<file path="src/rtl/alu_pkg.sv">
// Shared definitions for the ALU sharing sequencer: data width, ALU op codes, FSM states.
package alu_pkg;

  localparam int unsigned XLEN = 32;

  localparam logic [3:0] ALU_AND = 4'b0000;
  localparam logic [3:0] ALU_OR  = 4'b0001;
  localparam logic [3:0] ALU_ADD = 4'b0010;
  localparam logic [3:0] ALU_XOR = 4'b0011;
  localparam logic [3:0] ALU_SLT = 4'b0100;
  localparam logic [3:0] ALU_SLL = 4'b0101;
  localparam logic [3:0] ALU_SUB = 4'b0110;
  localparam logic [3:0] ALU_SRL = 4'b1001;
  localparam logic [3:0] ALU_SRA = 4'b1010;

  typedef enum logic [1:0] {
    ST_IDLE = 2'd0,
    ST_EXEC = 2'd1,
    ST_RESP = 2'd2
  } state_e;

endpackage

</file>
<file path="src/rtl/ALU_unit.sv">
// Combinational 32-bit ALU; unknown op codes yield result 0 with zero set.
module ALU_unit
  import alu_pkg::*;
(
  input  logic [3:0]      ALU_control,
  input  logic [XLEN-1:0] A,
  input  logic [XLEN-1:0] B,
  output logic [XLEN-1:0] ALU_Result,
  output logic            zero
);

  logic [4:0] shamt;
  assign shamt = B[4:0];

  always_comb begin
    ALU_Result = '0;
    case (ALU_control)
      ALU_AND: ALU_Result = A & B;
      ALU_OR:  ALU_Result = A | B;
      ALU_ADD: ALU_Result = A + B;
      ALU_XOR: ALU_Result = A ^ B;
      ALU_SLT: ALU_Result = {{(XLEN-1){1'b0}}, (A < B)};
      ALU_SLL: ALU_Result = A << shamt;
      ALU_SUB: ALU_Result = A - B;
      ALU_SRL: ALU_Result = A >> shamt;
      ALU_SRA: ALU_Result = XLEN'($signed(A) >>> shamt);
      default: ALU_Result = '0;
    endcase
    zero = (ALU_Result == '0);
  end

endmodule

</file>
<file path="src/rtl/alu_share_arbiter.sv">
// Round-robin sequencer sharing one ALU_unit between two valid/ready requesters.
// One operation in flight: accept (IDLE) -> compute (EXEC) -> hold result until taken (RESP).
module alu_share_arbiter #(
  parameter int unsigned XLEN  = 32,
  parameter int unsigned CNT_W = 16
) (
  input  logic              clk,
  input  logic              reset,
  input  logic [1:0]        req_valid,
  output logic [1:0]        req_ready,
  input  logic [7:0]        req_op,
  input  logic [2*XLEN-1:0] req_a,
  input  logic [2*XLEN-1:0] req_b,
  output logic [1:0]        rsp_valid,
  input  logic [1:0]        rsp_ready,
  output logic [XLEN-1:0]   rsp_result,
  output logic              rsp_zero,
  output logic              busy,
  output logic [CNT_W-1:0]  ops_done
);

  import alu_pkg::*;

  state_e            state_q, state_d;
  logic              last_grant_q, last_grant_d;
  logic              owner_q, owner_d;
  logic [3:0]        op_q, op_d;
  logic [XLEN-1:0]   a_q, a_d;
  logic [XLEN-1:0]   b_q, b_d;
  logic [XLEN-1:0]   result_q, result_d;
  logic              zero_q, zero_d;
  logic [1:0]        rsp_valid_q, rsp_valid_d;
  logic              busy_q, busy_d;
  logic [CNT_W-1:0]  ops_done_q, ops_done_d;

  logic              grant_c;
  logic [XLEN-1:0]   alu_result;
  logic              alu_zero;

  ALU_unit u_alu (
    .ALU_control (op_q),
    .A           (a_q),
    .B           (b_q),
    .ALU_Result  (alu_result),
    .zero        (alu_zero)
  );

  // On a tie, favour the requester that did not win last time.
  always_comb begin
    grant_c = req_valid[1];
    if (req_valid == 2'b11) begin
      grant_c = ~last_grant_q;
    end
  end

  assign req_ready = ((state_q == ST_IDLE) && (req_valid != 2'b00)) ? (2'b01 << grant_c) : 2'b00;

  always_comb begin
    state_d      = state_q;
    last_grant_d = last_grant_q;
    owner_d      = owner_q;
    op_d         = op_q;
    a_d          = a_q;
    b_d          = b_q;
    result_d     = result_q;
    zero_d       = zero_q;
    rsp_valid_d  = rsp_valid_q;
    ops_done_d   = ops_done_q;

    case (state_q)
      ST_IDLE: begin
        if (req_valid != 2'b00) begin
          state_d      = ST_EXEC;
          owner_d      = grant_c;
          last_grant_d = grant_c;
          op_d         = grant_c ? req_op[7:4] : req_op[3:0];
          a_d          = grant_c ? req_a[2*XLEN-1:XLEN] : req_a[XLEN-1:0];
          b_d          = grant_c ? req_b[2*XLEN-1:XLEN] : req_b[XLEN-1:0];
        end
      end
      ST_EXEC: begin
        state_d     = ST_RESP;
        result_d    = alu_result;
        zero_d      = alu_zero;
        rsp_valid_d = 2'b01 << owner_q;
      end
      ST_RESP: begin
        if (rsp_ready[owner_q]) begin
          state_d     = ST_IDLE;
          rsp_valid_d = 2'b00;
          ops_done_d  = ops_done_q + CNT_W'(1);
        end
      end
      default: begin
        state_d     = ST_IDLE;
        rsp_valid_d = 2'b00;
      end
    endcase

    busy_d = (state_d != ST_IDLE);
  end

  always_ff @(posedge clk) begin
    if (reset) begin
      state_q      <= ST_IDLE;
      last_grant_q <= 1'b1;
      owner_q      <= 1'b0;
      op_q         <= '0;
      a_q          <= '0;
      b_q          <= '0;
      result_q     <= '0;
      zero_q       <= 1'b0;
      rsp_valid_q  <= 2'b00;
      busy_q       <= 1'b0;
      ops_done_q   <= '0;
    end else begin
      state_q      <= state_d;
      last_grant_q <= last_grant_d;
      owner_q      <= owner_d;
      op_q         <= op_d;
      a_q          <= a_d;
      b_q          <= b_d;
      result_q     <= result_d;
      zero_q       <= zero_d;
      rsp_valid_q  <= rsp_valid_d;
      busy_q       <= busy_d;
      ops_done_q   <= ops_done_d;
    end
  end

  assign rsp_valid  = rsp_valid_q;
  assign rsp_result = result_q;
  assign rsp_zero   = zero_q;
  assign busy       = busy_q;
  assign ops_done   = ops_done_q;

endmodule

</file>
<file path="config.mk">
export PLATFORM = ihp-sg13g2
export DESIGN_NAME = alu_share_arbiter
export DESIGN_NICKNAME = d
export VERILOG_FILES = /design/src/rtl/alu_pkg.sv /design/src/rtl/ALU_unit.sv /design/src/rtl/alu_share_arbiter.sv
export SDC_FILE = /design/constraint.sdc
export NUM_CORES = 1
export LEC_CHECK = 0
export BUFFER_PORTS_ARGS = -buffer_cell sg13g2_buf_4
export CORE_MARGIN = 20
export CORE_UTILIZATION = 50
export DETAILED_ROUTE_END_ITERATION = 10
export PLACE_DENSITY = 0.78
export SETUP_SLACK_MARGIN = 0.15
export SLEW_MARGIN = 15
export SYNTH_ARGS = -nofsm -noshare
export SYNTH_HDL_FRONTEND = slang
export SYNTH_SLANG_ARGS = --single-unit
</file>
<file path="constraint.sdc">
create_clock -name clk -period 4.1 [get_ports clk]
set_clock_uncertainty 0.2 [all_clocks]
set_input_delay 0.615 -clock clk [delete_from_list [all_inputs] [get_ports clk]]
set_output_delay 0.615 -clock clk [all_outputs]
set_load 0.03 [all_outputs]
</file>
**Yosys cells after proc, flatten, opt, wreduce, memory -nomap -nowiden**

Index checks and enable logic that the tools add are counted.

- Register bits: 124
- Word-level logic and storage cells: 60
- Input bits: 142

- Equality and inequality tests: 12
- Shift operators: 5
- Add/subtract/negate cells: 3
- Magnitude comparators: 2
- Reductions and logical operators: 9
- Bitwise logic cells: 5
- Muxes and demuxes: 13

Operator list:

| kind | number |
|---|---|
| case mux 32 bit (9 select lines) | 1 |
| 2-to-1 mux 32 bit | 2 |
| adder 32 bit | 1 |
| AND 32 bit | 1 |
| zero test 32 bit | 1 |
| less-than comparator 32 bit | 1 |
| OR 32 bit | 1 |
| << shifter 32 x 5 -> 32 bit | 1 |
| >> shifter 32 x 5 -> 32 bit | 1 |
| >>> shifter 32 x 5 -> 32 bit | 1 |
| subtractor 32 bit | 1 |
| XOR 32 bit | 1 |
| adder 16 x 1 -> 16 bit, second input constant | 1 |
| equality test 4 x 3 -> 1 bit, second input constant | 3 |
| case mux 2 bit (3 select lines) | 2 |
| equality test 4 x 2 -> 1 bit, second input constant | 2 |
| equality test 4 bit, second input constant | 2 |
| 2-to-1 mux 2 bit | 4 |
| AND reduction 2 bit | 3 |
| equality test 2 bit, second input constant | 2 |
| equality test 4 x 1 -> 1 bit, second input constant | 1 |
| zero test 4 bit | 1 |
| 2-to-1 mux 4 bit | 1 |
| nonzero test 2 bit | 2 |
| other kinds (8) | 12 |

**Depth between registers and ports, before layout**

Gate-level depths: netlist of the first run.

- Depth after elaboration: 5
- Mapped depth: 22
- Depth with buffers taken out: 15

**Modules after synthesis**

Synthesis of the first run repeated with hierarchy kept, for this count alone.

- Cells, all modules: 2,188
- Area total of the unflattened synthesis: 27,576.6 µm²

Modules (own cells, without submodules):

| module | cells an instance | area an instance (µm²) | instances | sequential area each (µm²) |
|---|---|---|---|---|
| ALU_unit | 1,560 | 17,022.4 | 1 | 0.0 |
| alu_share_arbiter | 628 | 10,554.2 | 1 | 6,074.6 |

**Worst setup path after synthesis of the first run**

OpenSTA, ideal clock, no wires.

- Kind: flip-flop to flip-flop
- From: reg b_q[0]
- To: reg zero_q, in the netlist rsp_zero
- Slack: 1.174 ns
- Required time: 3.773 ns
- Data arrival time: 2.599 ns
- Cell stages (with the launch flop): 17
- Period minus slack after synthesis: 2.926 ns
- Buffers on the path: 5
- Path through: dfrbpq_1 buf_2 buf_2 buf_2 buf_2 buf_1 mux4_1 mux4_1 a21oi_1 o21ai_1 nor3_1 o21ai_1 a21o_1 or2_1 or4_1 or4_1 o21ai_1

- Cells in the longest elaborated chain, start to end: 3

Ends and longest elaborated chain:

| what | line | source |
|---|---|---|
| from (decl) | alu_share_arbiter.sv:29 | `logic [XLEN-1:0] b_q, b_d;` |
| from (signal assigned) | alu_share_arbiter.sv:110 | `b_q <= '0;` |
| from (signal assigned) | alu_share_arbiter.sv:122 | `b_q <= b_d;` |
| subtractor 32 bit (tied with other cells) | ALU_unit.sv:24 | `ALU_SUB: ALU_Result = A - B;` |
| case mux 32 bit (9 select lines) * | ALU_unit.sv:17 | `case (ALU_control)` |
| zero test 32 bit * | ALU_unit.sv:29 | `zero = (ALU_Result == '0);` |
| to (signal assigned) | alu_share_arbiter.sv:124 | `zero_q <= zero_d;` |
| to (decl) | alu_share_arbiter.sv:31 | `logic zero_q, zero_d;` |

Every way passes the cells marked *; elsewhere a longest branch is shown, timed or not.
A chain may end at the register's enable or synchronous reset.

**Worst setup path after layout of the first run**

- From: reg b_q[1]
- To: reg zero_q, in the netlist rsp_zero

Same word-level chain as after synthesis.

==> qor.csv, run 1 <==
stage,metric,value,unit
outcome,run status,"finished, violations left",
power_and_ir_drop,cell internal pwr,3.781,mW
sta,Tightest Pin Transition,0.8742,ns
routing,final WL,85870,um
critical_path,path length in cells of the critical path,19,
job,maximum capacitance violations,0,
synth,part of the Yosys area used for sequential elements,21.37,%
sta,number of max-slew violations in the final report,0,
sta,final setup TNS,0,ns
floorplanning,number of tap cells added at floorplan,0,
global_route,GR Layer Usage Metal2,33.03,%
global_route,pin count of the biggest net entering global routing,17,
critical_path,buffer and inverter count on the worst path,4,
power_and_ir_drop,maximum vdd ir drop,4.751,mV
synth,post-synth cell types,39,
floorplanning,initial cell density of the core,50.96,%
power_and_ir_drop,areal power density over the cells,169.4,nW/um2
sta,unrepaired setup endpoints after global routing,no,
global_route,global route overflow,0,
critical_path,data required time of the critical path,4.15,ns
clocking,Post-CTS Setup Inserts,0,
synth,number of synthesis warnings,1,
synth,Gate Count Post-Synth,2257,
routing,drt drc,0,
sta,peak clock frequency supported by timing,266.3,MHz
critical_path,number of cells on the worst reg-to-reg path,19,
cells_and_area,share of post-route cells with drive strength above 1,10.16,%
critical_path,most numerous cell on the critical path,buf_1,
clocking,clock network latency to the later pin of the worst-skew pair,0.38,ns
floorplanning,die area,77540,um2
sta,post-layout min period,3.755,ns
floorplanning,die outline width,278.5,um
floorplanning,Die Height,278.5,um
global_route,Metal3 capacity usage during global routing,22.53,%
outcome,violations in the final reports,max-fanout violations,
cells_and_area,number of nets in the layout,2729,
worst_hold_path,type of the most critical hold path,flop to flop,
sta,total of endpoints with negative setup slack in the final report,0,
global_route,number of global-route vias before repair,17790,
sta,count of final hold-check violations,0,
cells_and_area,total inserted antenna cells,0,
floorplanning,io pins,196,
routing,Vias,18610,
sta,worst hold slack,0.1061,ns
clocking,maximum number of buffers from clock root to sink,3,
power_and_ir_drop,relative contribution of sequential cells to total power,33.3,%
place,estimated wirelength of the detail-placed design,70970,um
cells_and_area,"commonest non-fill, non-tap cells in the layout","295 x nor2_1, 281 x buf_1, 198 x nand2_1, 195 x buf_4, 180 x a21oi_1",
synth,mean post-synth cell area,12.60,um2
clocking,post-cts hold buffer count,0,
place,DP Worst Slack,0.4480,ns
routing,number of nets with antenna violations after routing,0,
clocking,H-Tree Depth,5,
critical_path,cells along the critical path,buf_1 > buf_1 > buf_1 > buf_1 > mux4_1 > mux2_1 > nand2_1 > o21ai_1 > a22oi_1 > nor2_1 > or2_1 > nor4_2 > o21ai_1 > nor4_1 > nand4_1 > or4_1 > or4_1 > or4_1 > o21ai_1,
cells_and_area,Layout area overhead,16.08,%
clocking,clk root buf,buf_8,
clocking,total clock buffers created by CTS,49,
power_and_ir_drop,proportion of power drawn by the clock network,29.6,%
critical_path,nature of the critical path endpoint,flop,
power_and_ir_drop,total leakage power,1612,nW
critical_path,startpoint kind of the worst setup timing path,flop,
routing,detailed-router iteration count before antenna repair,5,
global_route,Global Route Usage Sum,14.23,%
critical_path,critical path start-end classification,flop to flop,
global_route,initial antenna violation count,0,
floorplanning,placeable core region,55800,um2
global_route,Metal4 GRT Util,2.288,%
routing,Detailed Route Iter0 Violations,2055,
clocking,number of gates resized after CTS,0,
critical_path,arrival time of the worst setup path,3.80,ns
cells_and_area,most common library cell in the layout ignoring fill and taps,nor2_1,
sta,period utilisation layout,91.59,%
sta,final worst-path setup slack,0.3449,ns
critical_path,"CP delay by family, top",simple AND/OR/NAND/NOR gates,
clocking,clock tree from TritonCTS,done,
global_route,busiest metal layer after global routing,Metal2,
critical_path,delay contributed by the slowest stage of the critical path,0.25,ns
synth,netlist area before placement,28430,um2
sta,headroom to the max-slew limit,65.13,%
critical_path,CP max-delay cell,dfrbpq_1,
power_and_ir_drop,power share of the combinational group,37.1,%
clocking,clock-pin slew reported for the worst setup and hold paths after clock tree synthesis,0.03,ns
floorplanning,number of rows in the core area,62,
synth,total of flip-flops plus latches after synthesis,124,
routing,via-per-instance ratio,7.189,
global_route,global-route wire length before repair,128000,um
sta,number of max-fanout violations in the final report,1,
critical_path,"Max FO, Critical Path",7,
worst_hold_path,instance count along the most critical hold path,2,
place,final estimated routing congestion in global placement,0.7187,
power_and_ir_drop,switching part of the total,32.34,%
power_and_ir_drop,switching power of the nets,1.808,mW
routing,Routed WL per cell,33.17,um
place,number of input and output port buffers inserted,195,
clocking,number of sinks driven by the clock tree,124,
[synthesized netlist by cell type]
library cell / instances / area (um2)
dfrbpq_1: 124 / 6075
nor2b_1: 38 / 344.7
and3_1: 10 / 127.0
a21oi_2: 4 / 58.06
nand3b_1: 7 / 88.91
nand2b_2: 1 / 14.52
buf_4: 9 / 130.6
mux2_1: 109 / 1978
nor2_2: 2 / 21.77
a21oi_1: 180 / 1633
xnor2_1: 32 / 464.5
and4_1: 5 / 72.58
nand4_1: 31 / 337.5
nand2_1: 198 / 1437
tiehi: 1 / 7.258
and2_1: 54 / 489.9
nor3_1: 113 / 1025
mux4_1: 70 / 2667
buf_8: 7 / 165.1
xor2_1: 16 / 232.2
a221oi_1: 69 / 1002
a22oi_1: 85 / 922.1
buf_2: 60 / 544.3
nor4_2: 1 / 21.77
a21o_1: 30 / 381.0
nand3_1: 78 / 707.6
nor2_1: 295 / 2141
nand2b_1: 62 / 562.5
or3_1: 10 / 127.0
and2_2: 1 / 10.89
or4_1: 16 / 232.2
buf_16: 3 / 136.1
buf_1: 245 / 1778
nand2_2: 1 / 10.89
nor4_1: 26 / 283.0
or2_1: 30 / 272.2
nor2b_2: 5 / 63.50
inv_1: 59 / 321.1
o21ai_1: 170 / 1542
[area by class of cell]
cell class	count	area (um2)
clock inverters	4	21.77
repair buffers	480	4906
flip-flops and latches	124	6075
clock buffers	49	1504
multi-input cells	1749	19270
tie cells	124	899.9
fillers	3103	22790
inverters	59	321.1
[cells by family (layout without fill, tap and decap cells)]
logic type / count (synthesis) / after routing / synth area share (%)
buffers and inverters: 383 / 592 / 10.82
AO/OA/AOI/OAI: 538 / 538 / 19.48
XOR/XNOR: 48 / 48 / 2.451
AND/OR/NAND/NOR: 984 / 984 / 29.52
flip-flops: 124 / 124 / 21.37
multiplexers: 179 / 179 / 16.34
other: 1 / 124 / 0.02553
[metal layers]
metal	routed length [um]	vias up
Metal5	1344	-
Metal3	37600	1330
Metal4	10220	128
Metal1	-	8639
Metal2	36690	8515
[sequential cells by signal, indices dropped and copies added, names as in the netlist]
name          count
b_q              32
rsp_valid         2
a_q              32
ops_done         16
rsp_result       32
state_q           2
op_q              4
rsp_zero          1
last_grant_q      1
owner_q           1
busy              1
[worst paths after layout]
path,slack (ns),to,startpoint
max,0.34,rsp_zero,b_q[1]
min,0.11,rsp_zero,rsp_zero
max reg2reg,0.34,rsp_zero,b_q[1]
min reg2reg,0.11,rsp_zero,rsp_zero
[through the flow]
step	power [mW]	instances	util (%)	instance area (um2)
floorplan	3.346	2380	-	29320
global placement	3.827	2536	56.41	31470
detailed placement	3.867	2536	56.41	31470
CTS	5.536	2589	59.14	33000
global route	5.814	2589	59.15	33000
finish	5.591	2589	59.15	33000
[worst reg2reg max path: stages, from the launching register on]
cell and delay, ns:
dfrbpq_1 0.25, buf_1 0.25, buf_1 0.23, buf_1 0.22, buf_1 0.23, mux4_1 0.24
mux2_1 0.17, nand2_1 0.05, o21ai_1 0.15, a22oi_1 0.13, nor2_1 0.06, or2_1 0.17
nor4_2 0.11, o21ai_1 0.19, nor4_1 0.19, nand4_1 0.14, or4_1 0.20, or4_1 0.19
or4_1 0.20, o21ai_1 0.08
[power by group through the flow]
| stage | Sequential [mW] | Clock [mW] | Combinational [mW] |
|---|---|---|---|
| after floorplan | 1.83 | 0 | 1.51 |
| after global placement | 1.87 | 0 | 1.96 |
| after detailed placement | 1.87 | 0 | 2.00 |
| after CTS | 1.86 | 1.67 | 2.01 |
| after global routing | 1.87 | 1.74 | 2.21 |
| final | 1.86 | 1.65 | 2.08 |
Power figures use the tool's default switching activity.
==> run 2, diff against run 1 <==
--- a/config.mk
+++ b/config.mk
@@ -6,6 +6,8 @@
 export NUM_CORES = 1
 export LEC_CHECK = 0
 export BUFFER_PORTS_ARGS = -buffer_cell sg13g2_buf_4
+export CAP_MARGIN = 20
+export CORE_ASPECT_RATIO = 1.2
 export CORE_MARGIN = 20
 export CORE_UTILIZATION = 50
 export DETAILED_ROUTE_END_ITERATION = 10
==> run 2 against run 1 <==
  * The run still ends with max-fanout violations unresolved
  * Total power rose by 0.56%
  * Critical endpoint unchanged
  * Combinational power barely moved
  * Largest power group unchanged
  * First-iteration DRC count fell by 5.9%
==> qor.csv, run 2 (synthesis gave the netlist of run 1 again) <==
stage,metric,value,unit,change
sta,final setup TNS,0,ns,unchanged
critical_path,RR Startpoint,b_q[0],,
global_route,global route overflow,0,,unchanged
sta,total of endpoints with negative setup slack in the final report,0,,unchanged
clocking,post-cts hold buffer count,0,,unchanged
cells_and_area,Layout area overhead,15.75,%,
place,number of input and output port buffers inserted,195,,unchanged
floorplanning,placeable core region,55890,um2,+0.17%
cells_and_area,utilization after layout,58.88,%,-0.27 points
critical_path,nature of the critical path endpoint,flop,,
worst_hold_path,instance count along the most critical hold path,2,,unchanged
outcome,run status,"finished, violations left",,
global_route,busiest metal layer after global routing,Metal2,,
cells_and_area,"commonest non-fill, non-tap cells in the layout","295 x nor2_1, 257 x buf_1, 198 x nand2_1, 195 x buf_4, 180 x a21oi_1",,
worst_hold_path,type of the most critical hold path,flop to flop,,
cells_and_area,fill cell count,3145,,+1.4%
clocking,number of sinks driven by the clock tree,124,,unchanged
routing,Routed WL per cell,34.31,um,+3.4%
power_and_ir_drop,areal power density over the cells,170.8,nW/um2,+0.84%
place,post-detailed-placement cell area,31370,um2,-0.32%
outcome,violations in the final reports,max-fanout violations,,
job,maximum capacitance violations,0,,unchanged
floorplanning,number of tap cells added at floorplan,0,,unchanged
floorplanning,Die Height,301.2,um,+8.2%
power_and_ir_drop,maximum vdd ir drop,3.521,mV,-26%
global_route,number of global-route vias before repair,17560,,-1.3%
global_route,Global Route Usage Sum,14.74,%,+0.51 points
floorplanning,die outline width,257.7,um,-7.5%
routing,number of nets with antenna violations after routing,0,,unchanged
critical_path,number of cells on the worst reg-to-reg path,17,,-2
critical_path,startpoint kind of the worst setup timing path,flop,,
worst_hold_path,beginning of the worst hold path,rsp_result[2],,
cells_and_area,number of nets in the layout,2714,,-0.55%
sta,unrepaired setup endpoints after global routing,no,,
worst_hold_path,sink of the worst hold path,rsp_result[2],,
global_route,pin count of the biggest net entering global routing,17,,unchanged
cells_and_area,share of post-route cells with drive strength above 1,10.57,%,+0.41 points
floorplanning,die area,77620,um2,+0.10%
global_route,initial antenna violation count,0,,unchanged
routing,Vias,18900,,+1.6%
cells_and_area,footprint of the multi-input gates,19270,um2,unchanged
cells_and_area,total inserted antenna cells,0,,unchanged
sta,number of max-slew violations in the final report,0,,unchanged
sta,headroom to the max-slew limit,72.20,%,+7.1 points
critical_path,critical path start-end classification,flop to flop,,
clocking,clk root buf,buf_8,,
routing,Detailed Route Iter0 Violations,1933,,-5.9%
global_route,GR Layer Usage Metal2,34.75,%,+1.7 points
global_route,global-route wire length before repair,130500,um,+2.0%
cells_and_area,total non-filler cell area in the finished layout,32910,um2,-0.28%
critical_path,endpoint of the worst-slack reg-to-reg timing path,rsp_zero,,
place,estimated wirelength of the detail-placed design,71970,um,+1.4%
global_route,Metal3 capacity usage during global routing,22.01,%,-0.52 points
sta,Tightest Pin Transition,0.6970,ns,-0.1772 ns
clocking,maximum number of buffers from clock root to sink,3,,unchanged
sta,final worst-path setup slack,0.2691,ns,-0.07576 ns
critical_path,"Max FO, Critical Path",8,,+1
place,final estimated routing congestion in global placement,0.6996,,-2.7%
routing,drt drc,0,,unchanged
clocking,H-Tree Depth,5,,unchanged
place,DP Worst Slack,0.3114,ns,-0.1366 ns
routing,via-per-instance ratio,7.343,,+2.1%
sta,peak clock frequency supported by timing,261.0,MHz,-2.0%
sta,count of final hold-check violations,0,,unchanged
power_and_ir_drop,Final Power,5.622,mW,+0.56%
power_and_ir_drop,total leakage power,1614,nW,+0.11%
sta,period utilisation layout,93.44,%,+1.8 points
critical_path,arrival time of the worst setup path,3.89,ns,+0.09 ns
routing,final WL,88310,um,+2.8%
cells_and_area,Sequential cell area,6075,um2,unchanged
critical_path,reg2reg setup slack,0.27,ns,-0.08 ns
global_route,Metal4 GRT Util,3.674,%,+1.4 points
clocking,clock network latency to the later pin of the worst-skew pair,0.38,ns,about the same
floorplanning,io pins,196,,unchanged
clocking,clock-pin slew reported for the worst setup and hold paths after clock tree synthesis,0.03,ns,about the same
sta,post-layout min period,3.831,ns,+0.07576 ns
sta,number of max-fanout violations in the final report,1,,unchanged
cells_and_area,most common library cell in the layout ignoring fill and taps,nor2_1,,
floorplanning,initial cell density of the core,50.87,%,-0.086 points
routing,detailed-router iteration count before antenna repair,5,,unchanged
clocking,total clock buffers created by CTS,49,,unchanged
critical_path,data required time of the critical path,4.16,ns,about the same
floorplanning,number of rows in the core area,68,,+9.7%
clocking,clock tree from TritonCTS,done,,
run 2: worst max-delay path, stage by stage, from the launching register on:
cell	delay, ns
dfrbpq_1	0.28
buf_1	0.18
buf_2	0.22
buf_1	0.36
mux4_1	0.38
and2_1	0.11
o21ai_1	0.08
nand2_1	0.10
a221oi_1	0.20
and4_1	0.19
nand4_1	0.19
or3_1	0.19
nor4_1	0.24
nand4_1	0.16
or4_1	0.20
or4_1	0.16
or4_1	0.18
o21ai_1	0.08
run 2: final cells by class:
cell class,count,area share [%]
Multi-Input combinational cell,1749,58.57
Timing Repair Buffer,465,14.63
Clock inverter,4,0.06616
Sequential cell,124,18.46
Tie cell,124,2.735
Clock buffer,49,4.571
Inverter,59,0.9759
run 2: stage by stage:
step / cells / hold slack, ns
finish: 2574 / 0.1068
global route: 2574 / 0.1248
CTS: 2573 / 0.1116
detailed placement: 2520 / 0.1054
global placement: 2520 / 0.1000
floorplan: 2380 / 0.1059
run 2: layer usage:
layer / wire (um) / up-vias / part of all wire (%)
Metal1: - / 8613 / -
Metal2: 37060 / 8624 / 42
Metal3: 37000 / 1552 / 42
Metal4: 13270 / 113 / 15
Metal5: 969 / - / 1.1
run 2: timing repair:
action | in CTS | in global routing
gates resized for setup | 0 | 1
setup endpoints to repair | 0 | 1
hold endpoints to repair | 0 | 0
setup buffers | 0 | 1
run 2: worst max-delay path by stage:
stage / slack (ns) / startpoint / end
2_1_floorplan: 1.17 / b_q[0] / rsp_zero
3_3_place_gp: 0.38 / b_q[0] / rsp_zero
3_5_place_dp: 0.31 / b_q[0] / rsp_zero
4_1_cts: 0.35 / b_q[1] / rsp_zero
5_1_grt: 0.15 / b_q[1] / rsp_zero
6_report: 0.27 / b_q[0] / rsp_zero
run 2: report_power, final:
group          switching [mW]  internal (mW)
registers              0.0889           1.77
logic                    1.23          0.845
clock network           0.519           1.16
total                    1.84           3.78
